## config.mk

```make
export PLATFORM = ihp-sg13g2
export DESIGN_NAME = uart_tx_fifo
export DESIGN_NICKNAME = d
export VERILOG_FILES = /design/src/rtl/uart_tx_fifo.sv
export SDC_FILE = /design/constraint.sdc
export NUM_CORES = 1
export LEC_CHECK = 0
export ABC_AREA = 1
export BUFFER_PORTS_ARGS = -buffer_cell sg13g2_buf_4
export CAP_MARGIN = 0
export CORE_MARGIN = 22
export CORE_UTILIZATION = 38
export CTS_BUF_LIST = sg13g2_buf_4 sg13g2_buf_8
export DETAILED_ROUTE_END_ITERATION = 10
export SLEW_MARGIN = 20
export SYNTH_ARGS = -nofsm -noshare
export SYNTH_HDL_FRONTEND = slang
export SYNTH_SLANG_ARGS = --single-unit
```

## constraint.sdc

```tcl
create_clock -name clk_i -period 1.9 [get_ports clk_i]
set_input_delay 0.19 -clock clk_i [delete_from_list [all_inputs] [get_ports clk_i]]
set_output_delay 0.19 -clock clk_i [all_outputs]
set_load 0.05 [all_outputs]
```

## src/rtl/uart_tx_fifo.sv

```systemverilog
// UART transmitter with a small write FIFO; bits are paced by a one-cycle
// oversample tick. Parity and stop-bit settings are captured per frame.
module uart_tx_fifo #(
  parameter int N          = 8,
  parameter int OVERSAMPLE = 16,
  parameter int FIFO_DEPTH = 4,
  parameter bit MSB_FIRST  = 1'b1
) (
  input  logic                          clk_i,
  input  logic                          rst_i,
  input  logic                          tick_i,
  input  logic [N-1:0]                  data_i,
  input  logic                          data_we_i,
  input  logic                          tx_en_i,
  input  logic                          parity_en_i,
  input  logic                          parity_odd_i,
  input  logic                          two_stop_i,
  output logic                          tx_o,
  output logic                          busy_o,
  output logic                          tx_done,
  output logic                          full_o,
  output logic                          empty_o,
  output logic                          overflow_o,
  output logic [$clog2(FIFO_DEPTH):0]   fifo_count_o
);

  localparam int AW    = $clog2(FIFO_DEPTH);
  localparam int CNT_W = AW + 1;
  localparam int CW    = $clog2(OVERSAMPLE);
  localparam int BW    = $clog2(N);

  localparam logic [CW-1:0]    TICK_LAST = CW'(OVERSAMPLE - 1);
  localparam logic [BW-1:0]    BIT_LAST  = BW'(N - 1);
  localparam logic [CNT_W-1:0] CNT_FULL  = CNT_W'(FIFO_DEPTH);

  typedef enum logic [2:0] {IDLE, START, DATA, PARITY, STOP} state_t;

  state_t            state;
  logic [N-1:0]      mem [FIFO_DEPTH];
  logic [AW-1:0]     wr_ptr, rd_ptr;
  logic [CNT_W-1:0]  count_next;
  logic [N-1:0]      head;
  logic [N-1:0]      shreg;
  logic [CW-1:0]     tick_cnt;
  logic [BW-1:0]     bit_cnt;
  logic              stop_cnt;
  logic              par_en_q, par_bit_q, two_stop_q;
  logic              push, pop, bit_end, last_stop, frame_end;
  logic              out_bit;
  logic [N-1:0]      shifted;

  assign head      = mem[rd_ptr];
  assign bit_end   = tick_i && (tick_cnt == TICK_LAST);
  assign last_stop = !two_stop_q || stop_cnt;
  assign frame_end = (state == STOP) && bit_end && last_stop;
  assign push      = data_we_i && !full_o;
  // A frame may start from IDLE on any tick, or chain directly off the last stop bit.
  assign pop       = tx_en_i && !empty_o &&
                     (((state == IDLE) && tick_i) || frame_end);

  assign out_bit = MSB_FIRST ? shreg[N-1] : shreg[0];
  assign shifted = MSB_FIRST ? {shreg[N-2:0], 1'b0} : {1'b0, shreg[N-1:1]};

  // NOTE: every variable driven in always_comb gets a default first, so no latch is inferred.
  always_comb begin
    count_next = fifo_count_o;
    if (push && !pop)
      count_next = fifo_count_o + 1'b1;
    else if (!push && pop)
      count_next = fifo_count_o - 1'b1;
  end

  // NOTE: the storage array has no reset; pointers and count define what is valid.
  always_ff @(posedge clk_i) begin
    if (push)
      mem[wr_ptr] <= data_i;
  end

  // NOTE: sequential state uses non-blocking assignments so all flops update together.
  always_ff @(posedge clk_i or posedge rst_i) begin
    if (rst_i) begin
      wr_ptr       <= '0;
      rd_ptr       <= '0;
      fifo_count_o <= '0;
      full_o       <= 1'b0;
      empty_o      <= 1'b1;
      overflow_o   <= 1'b0;
    end else begin
      if (push) wr_ptr <= wr_ptr + 1'b1;
      if (pop)  rd_ptr <= rd_ptr + 1'b1;
      fifo_count_o <= count_next;
      full_o       <= (count_next == CNT_FULL);
      empty_o      <= (count_next == '0);
      if (data_we_i && full_o)
        overflow_o <= 1'b1;
    end
  end

  always_ff @(posedge clk_i or posedge rst_i) begin
    if (rst_i) begin
      state      <= IDLE;
      tx_o       <= 1'b1;
      busy_o     <= 1'b0;
      tx_done    <= 1'b0;
      tick_cnt   <= '0;
      bit_cnt    <= '0;
      stop_cnt   <= 1'b0;
      shreg      <= '0;
      par_en_q   <= 1'b0;
      par_bit_q  <= 1'b0;
      two_stop_q <= 1'b0;
    end else begin
      tx_done <= frame_end;

      if (tick_i && (state != IDLE))
        tick_cnt <= bit_end ? '0 : tick_cnt + 1'b1;

      if (pop) begin
        // Frame settings are captured here and held until the next pop.
        state      <= START;
        tx_o       <= 1'b0;
        busy_o     <= 1'b1;
        shreg      <= head;
        par_en_q   <= parity_en_i;
        par_bit_q  <= (^head) ^ parity_odd_i;
        two_stop_q <= two_stop_i;
      end else begin
        case (state)
          IDLE: ;
          START: begin
            if (bit_end) begin
              tx_o    <= out_bit;
              shreg   <= shifted;
              bit_cnt <= '0;
              state   <= DATA;
            end
          end
          DATA: begin
            if (bit_end) begin
              if (bit_cnt == BIT_LAST) begin
                if (par_en_q) begin
                  tx_o  <= par_bit_q;
                  state <= PARITY;
                end else begin
                  tx_o     <= 1'b1;
                  stop_cnt <= 1'b0;
                  state    <= STOP;
                end
              end else begin
                tx_o    <= out_bit;
                shreg   <= shifted;
                bit_cnt <= bit_cnt + 1'b1;
              end
            end
          end
          PARITY: begin
            if (bit_end) begin
              tx_o     <= 1'b1;
              stop_cnt <= 1'b0;
              state    <= STOP;
            end
          end
          STOP: begin
            if (bit_end) begin
              if (!last_stop) begin
                stop_cnt <= 1'b1;
              end else begin
                tx_o   <= 1'b1;
                busy_o <= 1'b0;
                state  <= IDLE;
              end
            end
          end
          default: begin
            tx_o   <= 1'b1;
            busy_o <= 1'b0;
            state  <= IDLE;
          end
        endcase
      end
    end
  end

endmodule

```

## ihp-sg13g2_excerpts/config.mk

```make
# Excerpt of ihp-sg13g2/config.mk
# The design's config.mk overrides what is set with ?=.
export DONT_USE_CELLS += \
sg13g2_lgcp_1 \
sg13g2_sighold \
sg13g2_slgcp_1 \
sg13g2_dfrbp_2
export IO_PLACER_V ?= Metal2
export IO_PLACER_H ?= Metal3
export MIN_ROUTING_LAYER    ?= Metal2
export MAX_ROUTING_LAYER    ?= Metal5
```

## ihp-sg13g2_excerpts/tech.lef

```lef
# Excerpt of ihp-sg13g2/lef/sg13g2_tech.lef
LAYER Metal2
  TYPE ROUTING ;
  DIRECTION VERTICAL ;
  PITCH 0.48 ;
  WIDTH 0.20 ;
END Metal2
LAYER Metal3
  TYPE ROUTING ;
  DIRECTION HORIZONTAL ;
  PITCH 0.42 ;
  WIDTH 0.20 ;
END Metal3
LAYER Metal4
  TYPE ROUTING ;
  DIRECTION VERTICAL ;
  PITCH 0.48 ;
  WIDTH 0.20 ;
END Metal4
LAYER Metal5
  TYPE ROUTING ;
  DIRECTION HORIZONTAL ;
  PITCH 0.42 ;
  WIDTH 0.20 ;
END Metal5
# Excerpt of ihp-sg13g2/lef/sg13g2_stdcell.lef
SITE CoreSite
  CLASS CORE ;
  SIZE 0.48 BY 3.78 ;
END CoreSite
```

## ihp-sg13g2_excerpts/setRC.tcl

```tcl
# Excerpt of ihp-sg13g2/setRC.tcl
# Resistance in kohm and capacitance in pF, per um of wire. Final timing uses extracted values instead.
set_layer_rc -layer Metal2 -resistance 2.53519E-03 -capacitance 1.69121E-04
set_layer_rc -layer Metal3 -resistance 1.54329E-03 -capacitance 1.82832E-04
set_layer_rc -layer Metal4 -resistance 6.31424E-04 -capacitance 1.66454E-04
set_layer_rc -layer Metal5 -resistance 6.84051E-04 -capacitance 8.57431E-05
set_wire_rc -signal -resistance 2.07259E-03 -capacitance 1.73072E-04
set_wire_rc -clock -resistance 2.48603E-03 -capacitance 1.44812E-04
```

## ihp-sg13g2_excerpts/cells.lib

```liberty
/* Excerpt of the cell library that the flow read, with its values unchanged. Cells: for some kinds
   of gate, the type with the most total area after synthesis (run 1). It also covers part of the
   worst setup path after layout (run 1). Delay tables are given for some arcs of that path. Other
   cells, attributes and tables are omitted. */
/* ihp-sg13g2/lib/sg13g2_stdcell_typ_1p20V_25C.lib */
library (sg13g2_stdcell_typ_1p20V_25C) {
  delay_model : table_lookup;
  capacitive_load_unit (1,pf);
  leakage_power_unit : "1pW";
  time_unit : "1ns";
  voltage_unit : "1V";
  nom_temperature : 25;
  nom_voltage : 1.2;
  operating_conditions (sg13g2_stdcell_typ_1p20V_25C) {
    process : 1;
    temperature : 25;
    voltage : 1.2;
  }
  lu_table_template (TIMING_DELAY_7x7ds1) {
    variable_1 : input_net_transition;
    variable_2 : total_output_net_capacitance;
  }
  cell (sg13g2_a21oi_2) {
    area : 14.5152;
    pin (Y) {
      direction : "output";
      function : "!((A1*A2)+B1)";
      timing () {
        related_pin : "A1";
        timing_sense : negative_unate;
        timing_type : combinational;
        cell_rise (TIMING_DELAY_7x7ds1) {
          index_1 ("0.0186, 0.0966, 0.174, 0.3294, 0.6408, 1.263, 2.5074");
          index_2 ("0.001, 0.0468, 0.078, 0.1296, 0.216, 0.36, 0.6");
          values ( \
            "0.0426892, 0.17852, 0.269002, 0.418546, 0.668609, 1.08553, 1.78121", \
            "0.0672979, 0.210893, 0.301835, 0.45173, 0.702437, 1.11971, 1.81559", \
            "0.0802396, 0.238021, 0.330107, 0.480263, 0.7311, 1.14825, 1.84389", \
            "0.0951889, 0.285704, 0.384, 0.537452, 0.789222, 1.20678, 1.90207", \
            "0.110399, 0.361723, 0.476112, 0.64425, 0.905577, 1.32634, 2.02224", \
            "0.124845, 0.46811, 0.612654, 0.813549, 1.10723, 1.55231, 2.25791", \
            "0.1438, 0.608124, 0.804323, 1.06648, 1.4228, 1.93615, 2.69882" \
          );
        }
      }
    }
    pin (A1) {
      direction : "input";
      capacitance : 0.00581304;
      rise_capacitance : 0.00575811;
      fall_capacitance : 0.00586796;
    }
    pin (A2) {
      direction : "input";
      capacitance : 0.00608028;
      rise_capacitance : 0.00617136;
      fall_capacitance : 0.0059892;
    }
    pin (B1) {
      direction : "input";
      capacitance : 0.00564011;
      rise_capacitance : 0.00578165;
      fall_capacitance : 0.00549856;
    }
  }
  cell (sg13g2_dfrbpq_1) {
    area : 48.9888;
    cell_leakage_power : 510.516;
    pin (Q) {
      direction : "output";
      function : "IQ";
    }
    pin (CLK) {
      direction : "input";
      capacitance : 0.00276968;
      rise_capacitance : 0.00296935;
      fall_capacitance : 0.00253673;
    }
    pin (D) {
      direction : "input";
      capacitance : 0.00141962;
      rise_capacitance : 0.00140953;
      fall_capacitance : 0.00142972;
    }
    pin (RESET_B) {
      direction : "input";
      capacitance : 0.00508666;
      rise_capacitance : 0.00509659;
      fall_capacitance : 0.00507838;
    }
    ff (IQ,IQN) {
      clear : "RESET_B'";
      clocked_on : "CLK";
      next_state : "D";
    }
  }
  cell (sg13g2_inv_1) {
    area : 5.4432;
    cell_leakage_power : 63.0032;
    pin (Y) {
      direction : "output";
      function : "!(A)";
    }
    pin (A) {
      direction : "input";
      capacitance : 0.00286745;
      rise_capacitance : 0.0029192;
      fall_capacitance : 0.00281571;
    }
  }
  cell (sg13g2_nand2_1) {
    area : 7.2576;
    cell_leakage_power : 81.2456;
    pin (Y) {
      direction : "output";
      function : "!(A*B)";
    }
    pin (A) {
      direction : "input";
      capacitance : 0.00288593;
      rise_capacitance : 0.00292764;
      fall_capacitance : 0.00284422;
    }
    pin (B) {
      direction : "input";
      capacitance : 0.00297812;
      rise_capacitance : 0.00309603;
      fall_capacitance : 0.0028602;
    }
  }
  cell (sg13g2_nor3_2) {
    area : 16.3296;
    pin (Y) {
      direction : "output";
      function : "!(A+B+C)";
      timing () {
        related_pin : "C";
        timing_sense : negative_unate;
        timing_type : combinational;
        cell_rise (TIMING_DELAY_7x7ds1) {
          index_1 ("0.0186, 0.0966, 0.174, 0.3294, 0.6408, 1.263, 2.5074");
          index_2 ("0.001, 0.0468, 0.078, 0.1296, 0.216, 0.36, 0.6");
          values ( \
            "0.0462979, 0.253526, 0.390759, 0.617562, 0.997037, 1.62928, 2.68308", \
            "0.0695274, 0.282839, 0.420789, 0.648393, 1.02916, 1.66096, 2.71514", \
            "0.0837911, 0.313448, 0.451341, 0.678827, 1.05892, 1.69223, 2.74592", \
            "0.103388, 0.372808, 0.514885, 0.74282, 1.1224, 1.75539, 2.80949", \
            "0.131708, 0.469908, 0.631673, 0.872589, 1.25616, 1.88833, 2.94145", \
            "0.171893, 0.606864, 0.806901, 1.08925, 1.50625, 2.1514, 3.20189", \
            "0.229713, 0.794729, 1.05377, 1.40776, 1.91268, 2.63493, 3.73142" \
          );
        }
      }
    }
    pin (A) {
      direction : "input";
      capacitance : 0.00575969;
      rise_capacitance : 0.00569391;
      fall_capacitance : 0.00582547;
    }
    pin (B) {
      direction : "input";
      capacitance : 0.0057518;
      rise_capacitance : 0.00575015;
      fall_capacitance : 0.00575344;
    }
    pin (C) {
      direction : "input";
      capacitance : 0.00557185;
      rise_capacitance : 0.00574315;
      fall_capacitance : 0.00540054;
    }
  }
  cell (sg13g2_o21ai_1) {
    area : 9.072;
    cell_leakage_power : 126.64;
    pin (Y) {
      direction : "output";
      function : "!((A1+A2)*B1)";
    }
    pin (A1) {
      direction : "input";
      capacitance : 0.00337155;
      rise_capacitance : 0.00346418;
      fall_capacitance : 0.00327892;
    }
    pin (A2) {
      direction : "input";
      capacitance : 0.0033406;
      rise_capacitance : 0.00352754;
      fall_capacitance : 0.00315366;
    }
    pin (B1) {
      direction : "input";
      capacitance : 0.00320963;
      rise_capacitance : 0.00329962;
      fall_capacitance : 0.00311964;
    }
  }
}
```

Use of the excerpt's cells after synthesis (run 1)

Instances and area:

| library cell     | number | area (sq um) |
|---|---|---|
| dfrbpq_1         | 67     | 3,282.2 |
| nand2_1          | 129    | 936.2 |
| o21ai_1          | 44     | 399.2 |
| inv_1            | 39     | 212.3 |
| nor3_2           | 1      | 16.3 |
| a21oi_2          | 1      | 14.5 |
| other types (24) | 130    | 1,280.6 |
| all cells        | 411    | 6,141.4 |

Worst setup path after layout (run 1), arc by arc

Extracted parasitics: loads include the wires, and delays are computed at the effective capacitance, not at the whole load.

Path type: flip-flop to flip-flop
Launch clock arrival: 0.3306 ns

Arcs:

| library cell | timing arc | transitions | wire delay to the input (ns) | input slew (ns) | load (pF) | arc delay (ns) |
|---|---|---|---|---|---|---|
| dfrbpq_1     | CLK->Q     | rise->rise  | 0.0000                       | 0.0337          | 0.0150    | 0.2045 |
| nand3_1      | C->Y       | rise->fall  | 0.0001                       | 0.0694          | 0.0101    | 0.1301 |
| nor3_2       | C->Y       | fall->rise  | 0.0001                       | 0.1083          | 0.0213    | 0.1672 |
| nand3b_1     | B->Y       | rise->fall  | 0.0002                       | 0.1703          | 0.0158    | 0.2016 |
| a21oi_2      | A1->Y      | fall->rise  | 0.0001                       | 0.1686          | 0.0403    | 0.2135 |
| buf_1        | A->X       | rise->rise  | 0.0007                       | 0.1915          | 0.0369    | 0.2116 |
| nor2_1       | B->Y       | rise->fall  | 0.0006                       | 0.1562          | 0.0253    | 0.1511 |
| a22oi_1      | B2->Y      | fall->rise  | 0.0003                       | 0.1093          | 0.0047    | 0.1033 |
| o21ai_1      | B1->Y      | rise->fall  | 0.0000                       | 0.0831          | 0.0029    | 0.0573 |

Data arrival time: 1.7731 ns
Data required time: 2.1042 ns
Setup slack: 0.3312 ns

==> metrics.md, run 1 <==
| Metric | Value |
|---|---|
| Die X | `171 um` |
| Max FO, Critical Path | `8` |
| Wire per inst | `19.9 um` |
| Initial DRT Pass Iterations | `4` |
| Core area | `15800 um^2` |
| Setup Buffers After CTS | `0` |
| Avg Inst Size Synth | `14.9 um^2` |
| Area leader, netlist | `dfrbpq_1` |
| Worst Setup End Kind | `flop` |
| Die ar. | `29300 um^2` |
| Worst r2r src | `tick_cnt[2]` |
| Longest Clk Path Bufs | `2` |
| Largest cells by area after synthesis | `dfrbpq_1 (53%), nand2_1 (15%), o21ai_1 (6.5%)` |
| Root Buffer | `buf_4` |
| TNS Setup | `0 ns` |
| Hold Vio Cnt, Final | `0` |
| Rows | `33` |
| Metal2 WL | `5.55 mm` |
| Metal4 usage | `0` |
| Register clock-pin slew on the reported worst setup and hold paths | `0.03 ns` |
| Post-synth top area share | `0.534` |
| CP Launch Type | `flop` |
| CTS tree | `built` |
| Synth Flop Type | `dfrbpq_1` |
| Net count, final | `513` |
| Antenna cells | `0` |
| Routability cong. | `0.472` |
| # fillers | `975` |
| Vias in the first global route | `2822` |
| Gr busiest metal | `Metal2` |
| Final Cycle Share | `0.826` |
| DRT iter0 DRCs | `79` |
| Worst Clk Skew | `0.00330 ns` |
| Worst EP required | `2.10 ns` |
| First-pass GRT wire length | `16.6 mm` |
| Synth unique cells | `30` |
| Metal2 usage | `0.127` |
| Worst VDD drop | `0.0175 V` |
| H-tree Lvls | `4` |
| Total number of vias | `2759` |
| Grt ovf | `0` |
| Most common cell in the synthesized netlist | `nand2_1` |
| Hpwl dp | `7.86 mm` |
| Total CTS buffers | `17` |
| CP startpoint | `tick_cnt[2]` |
| Status | `complete, but fails checks` |
| DRC violations left | `0` |
| Post-CTS resize count | `0` |
| Critical path, cell by cell | `nand3_1, nor3_2, nand3b_1, a21oi_2, buf_1, nor2_1, a22oi_1, o21ai_1` |
| Vias/cell | `5.43` |
| Max Cap Viol | `0` |
| Initial antenna violation count | `0` |
| Failing checks | `fanout limit` |
| Final antenna-violating net count | `0` |
| Max Transition Viols Final | `0` |
| I/O pins | `25` |
| Pwr/cell area | `836 nW/um^2` |
| Worst path max stage delay | `0.21 ns` |
| Post-layout util | `0.459` |
| Register area share after synthesis | `0.534` |
| Rel. slew slack | `0.827` |
| Port Buffers | `24` |
| Pin count of the biggest net entering global routing | `17` |
| Clk Latency, worst-skew pair | `0.33 ns` |
| Metal3 GRT Util | `0.0769` |
| Cells after Synth | `411` |
| RSZ-0062 raised after global routing | `false` |
| Hold crit path type | `input pin to flop` |
| Minimum clock period | `1.57 ns` |
| Post-Route WL | `10.1 mm` |
| Metal4 WL | `268 um` |
| Die Ht | `171 um` |
| Synthesis-to-layout area growth | `18.1%` |
| Synthesized cell area | `6140 um^2` |
| Tightest Pin Transition | `0.435 ns` |
| GRT Total Usage | `0.0496` |
| Pleak | `0.566 uW` |
| Slowest CP cell | `a21oi_2` |
| Layout cell share with drive strength beyond 1 | `0.0925` |
| Num Clock Sinks | `67` |
| Hold buffers post-CTS | `0` |
| Endpoints failing setup | `0` |
| WS Path Type | `flop to flop` |
| Ys Warns | `1` |
| Flops & latches, synth | `67` |
| Crit path DAT | `1.77 ns` |
| Peak Freq | `0.637 GHz` |
| Commonest cells post-synth | `nand2_1 (129), dfrbpq_1 (67), o21ai_1 (44)` |
| Initial Utilization | `0.389` |
| Well Taps | `0` |
| Hold Startpoint | `two_stop_i` |
| Pins over their fanout limit | `1` |
| Routed length on Metal3 | `4.28 mm` |
worst paths after layout:
kind / cells past startpoint / slack (ns) / end
worst max-delay path: 8 / 0.33 / shreg[3]
worst min-delay path: 3 / 0.02 / two_stop_q
worst max register to register: 8 / 0.33 / shreg[3]
worst min register to register: 2 / 0.28 / tx_o
max in group asynchronous: 4 / 1.29 / shreg[6]
min in group asynchronous: 2 / 0.08 / full_o
cells by family (layout without fill, tap and decap cells):
logic type | after synthesis | count (layout) | synth area share
xor gates and xnor gates | 18 | 18 | 0.0425
muxes | 1 | 1 | 0.00295
and+or+nand+nor | 202 | 202 | 0.258
other | 1 | 32 | 0.00118
AOI/OAI and AO/OA | 68 | 68 | 0.106
DFF | 67 | 67 | 0.534
buffers and inverters | 54 | 120 | 0.0547
layout make-up:
cell class                 instances  area (um^2)  share of cell area
multi-input combinational        289         2520               0.347
inverter                          40          220              0.0303
sequential                        67         3280               0.453
tie                               32          232              0.0320
clock inverter                    13         70.8             0.00976
timing repair buffer              50          537              0.0741
clock buffer                      17          392              0.0541
cells in the final DEF, fill, tap and decap left out:
cell	instances
nand4_1	1
nor2_1	20
buf_8	16
nand2_2	1
buf_4	25
nor2b_1	11
a21oi_2	1
nor2_2	2
mux2_1	1
inv_1	52
nor4_1	1
a21oi_1	11
nand2_1	129
nor3_2	1
and3_1	1
and2_1	3
inv_2	1
a21o_1	2
nand2b_1	1
tiehi	32
a22oi_1	9
dfrbpq_1	67
xor2_1	6
buf_1	26
nor3_1	2
nand3b_1	1
a221oi_1	1
xnor2_1	12
o21ai_1	44
nand3_1	28
stage by stage:
step	hold slack (ns)	worst slack (ns)	area (um^2)	std cells	power (uW)
final	0.0208	0.331	7250	508	6060
after global routing	0.00310	0.172	7250	508	6470
after CTS	0.00926	0.327	7250	508	6120
after detailed placement	0.276	0.360	6790	478	5030
after global placement	0.271	0.386	6790	478	4960
after floorplan	0.261	0.696	6370	442	4510
power breakdown:
part	internal [uW]	switching, uW
clock network	654	413
logic	791	1160
registers	2780	258
flip-flops by register name, summed over array words and instances, names as in the netlist, 2 cells and up:
name,count
wr_ptr,2
shreg,8
state,3
rd_ptr,2
bit_cnt,3
tick_cnt,4
fifo_count_o,3
mem,32
per-layer routing:
metal | vias to the layer above | share of wire
Metal1 | 1522 | -
Metal2 | 1194 | 0.55
Metal3 | 43 | 0.42
Metal4 | 0 | 0.027
Metal5 | - | 0
critical path: cells and delay by family (launching register included):
kind / cells / cell delay (ns)
AND/OR/NAND/NOR: 4 / 0.65
flip-flops: 1 / 0.20
AO/OA/AOI/OAI: 3 / 0.37
buffers and inverters: 1 / 0.21
Power figures use the tool's default switching activity.
==> inputs of run 2 (changes only) <==
- clock period: 1.9 -> 1.5 ns (I/O delays scaled with it)
==> metrics.md, run 2 (same netlist as run 1, synthesis figures left out) <==
| Metric | Value |
|---|---|
| Port Buffers | `24 (unchanged)` |
| Peak Freq | `0.739 GHz (was 0.637 GHz)` |
| Vias in the first global route | `2969 (was 2822)` |
| Pleak | `0.559 uW (was 0.566 uW)` |
| Largest regs | `mem (32), shreg (8), tick_cnt (4) (unchanged)` |
| Net count, final | `533 (was 513)` |
| GRT Total Usage | `0.0525 (was 0.0496)` |
| Biggest register | `mem (unchanged)` |
| Worst path bufs/invs | `6 (was 1)` |
| Failing checks | `fanout limit (unchanged)` |
| Post-layout util | `0.474 (was 0.459)` |
| Well Taps | `0 (unchanged)` |
| Total CTS buffers | `17 (unchanged)` |
| CP Launch Type | `flop (unchanged)` |
| Pins over their fanout limit | `1 (unchanged)` |
| Reg2Reg Setup Slack | `0.15 ns (was 0.33 ns)` |
| Pin count of the biggest net entering global routing | `17 (unchanged)` |
| Worst path most repeated cell | `inv_1` |
| Endpoints failing setup | `0 (unchanged)` |
| DRC violations left | `0 (unchanged)` |
| Synthesis-to-layout area growth | `22.1% (was 18.1%)` |
| Initial antenna violation count | `0 (unchanged)` |
| Worst EP required | `1.70 ns (was 2.10 ns)` |
| Pwr/cell area | `1040 nW/um^2 (was 836 nW/um^2)` |
| Rows | `33 (unchanged)` |
| Worst Setup End Kind | `flop (unchanged)` |
| Worst path max stage delay | `0.21 ns (about the same)` |
| R2R cell count | `13 (was 8)` |
| WS Path Type | `flop to flop (unchanged)` |
| CTS tree | `built (unchanged)` |
| Clk Latency, worst-skew pair | `0.33 ns (about the same)` |
| Worst VDD drop | `0.0153 V (was 0.0175 V)` |
| Largest register FFs | `32 (unchanged)` |
| Crit path depth | `13 (was 8)` |
| Longest Clk Path Bufs | `2 (unchanged)` |
| Routability cong. | `0.473 (was 0.472)` |
| Worst Clk Skew | `0.00354 ns (was 0.00330 ns)` |
| Hold Vio Cnt, Final | `0 (unchanged)` |
| Die Ht | `171 um (unchanged)` |
| Layout cell share with drive strength beyond 1 | `0.119 (was 0.0925)` |
| Setup ws final | `0.146 ns (was 0.331 ns)` |
| Root Buffer | `buf_4 (unchanged)` |
| Minimum clock period | `1.35 ns (was 1.57 ns)` |
| Max Transition Viols Final | `0 (unchanged)` |
| Die X | `171 um (unchanged)` |
| Hold crit path type | `input pin to flop (unchanged)` |
| Tot Pwr | `7820 uW (was 6060 uW)` |
| Num Clock Sinks | `67 (unchanged)` |
| Post-Route WL | `10.5 mm (was 10.1 mm)` |
| Final Cycle Share | `0.903 (was 0.826)` |
| Critical path, cell by cell | `inv_1, nor2_1, inv_1, nor2_2, inv_1, a21oi_1, inv_1, nand2_1, nand2_1, inv_4, buf_2, nand2_1, a22oi_1 (was nand3_1, nor3_2, nand3b_1, a21oi_2, buf_1, nor2_1, a22oi_1, o21ai_1)` |
| Crit path DAT | `1.56 ns (was 1.77 ns)` |
| Die ar. | `29300 um^2 (unchanged)` |
| Worst hold-check slack | `0.0452 ns (was 0.0208 ns)` |
| Vias/cell | `5.41 (was 5.43)` |
| Hpwl dp | `8.01 mm (was 7.86 mm)` |
| Initial Utilization | `0.389 (unchanged)` |
| Register clock-pin slew on the reported worst setup and hold paths | `0.03 ns (about the same)` |
| DRT iter0 DRCs | `126 (was 79)` |
| Antenna cells | `0 (unchanged)` |
| Wire per inst | `19.9 um (about the same)` |
| Slowest CP cell | `dfrbpq_2 (was a21oi_2)` |
| Setup WS pre-CTS | `0.0492 ns (was 0.360 ns)` |
| DP Area | `6910 um^2 (was 6790 um^2)` |
| I/O pins | `25 (unchanged)` |
| Core area | `15800 um^2 (unchanged)` |
| Tightest Pin Transition | `0.246 ns (was 0.435 ns)` |
| Grt ovf | `0 (unchanged)` |
| Total number of vias | `2855 (was 2759)` |
| Max Cap Viol | `0 (unchanged)` |
| H-tree Lvls | `4 (unchanged)` |
| Final antenna-violating net count | `0 (unchanged)` |
| Most frequent cells in the layout | `nand2_1 (126), dfrbpq_1 (65), inv_1 (51) (was nand2_1 (129), dfrbpq_1 (67), inv_1 (52))` |
| Max FO, Critical Path | `7 (was 8)` |
| Rel. slew slack | `0.902 (was 0.827)` |
| First-pass GRT wire length | `17.4 mm (was 16.6 mm)` |
| WHS Path Cells | `3 (unchanged)` |
| Initial DRT Pass Iterations | `4 (unchanged)` |
| Status | `complete, but fails checks (unchanged)` |
| Post-route cell area | `7500 um^2 (was 7250 um^2)` |
| Top Family by Delay on Critical Path | `buffers and inverters (was simple AND/OR/NAND/NOR gates)` |
| Commonest non-fill, non-tap cell in the layout | `nand2_1 (unchanged)` |
## run 2: changes by cell type in the layout (fill, tap and decap cells not counted), moves of 2 or more
cell / previous run / this run
dlygate4sd3_1: 0 / 3
buf_8: 16 / 18
buf_2: 0 / 6
buf_1: 26 / 34
nand2_1: 129 / 126
dfrbpq_2: 0 / 2
nand2_2: 1 / 4
dfrbpq_1: 67 / 65
## run 2: worst reg2reg max path, stage by stage (launching register included)
cell	delay [ns]
dfrbpq_2	0.21
inv_1	0.05
nor2_1	0.06
inv_1	0.05
nor2_2	0.09
inv_1	0.09
a21oi_1	0.09
inv_1	0.05
nand2_1	0.06
nand2_1	0.14
inv_4	0.07
buf_2	0.12
nand2_1	0.08
a22oi_1	0.08
## run 2: routing by layer
metal	wire, um	GRT usage	up-vias
Metal5	0	0	-
Metal4	127	0	0
Metal3	4340	0.0830	34
Metal2	6010	0.133	1250
Metal1	-	-	1571
## run 2: where the power goes
group | internal (uW) | switching, uW
combinational | 1110 | 1520
clock | 828 | 522
sequential | 3530 | 315
total | 5460 | 2360
## run 2: path summary, 6_finish.rpt
path | startpoint | endpoint
setup / recovery | state[1] | shreg[5]
hold / removal | data_i[6] | mem[1][6]
setup reg to reg | state[1] | shreg[5]
hold reg to reg | stop_cnt | stop_cnt
max in group asynchronous | rst_i | tx_o
min in group asynchronous | rst_i | stop_cnt
## run 2: metrics by stage
stage / std cells / setup TNS [ns]
2_1_floorplan: 442 / 0
3_3_place_gp: 488 / 0
6_report: 528 / 0
5_1_grt: 528 / -0.00586
4_1_cts: 520 / 0
3_5_place_dp: 488 / 0
## run 2: timing repair
| action | 4_1_cts | 5_1_grt |
|---|---|---|
| resized for setup | 0 | 8 |
| endpoints found under the hold margin | 2 | 1 |
| setup buffers | 0 | 7 |
| endpoints found under the setup margin | 0 | 15 |
| hold buffers | 2 | 1 |
## run 2: area by class of cell
type	instances	area, um^2
sequential	67	3290
clock inverter	13	70.8
clock buffer	17	392
inverter	40	225
fill	944	8310
tie	32	232
timing repair buffer	70	760
multi-input combinational	289	2530
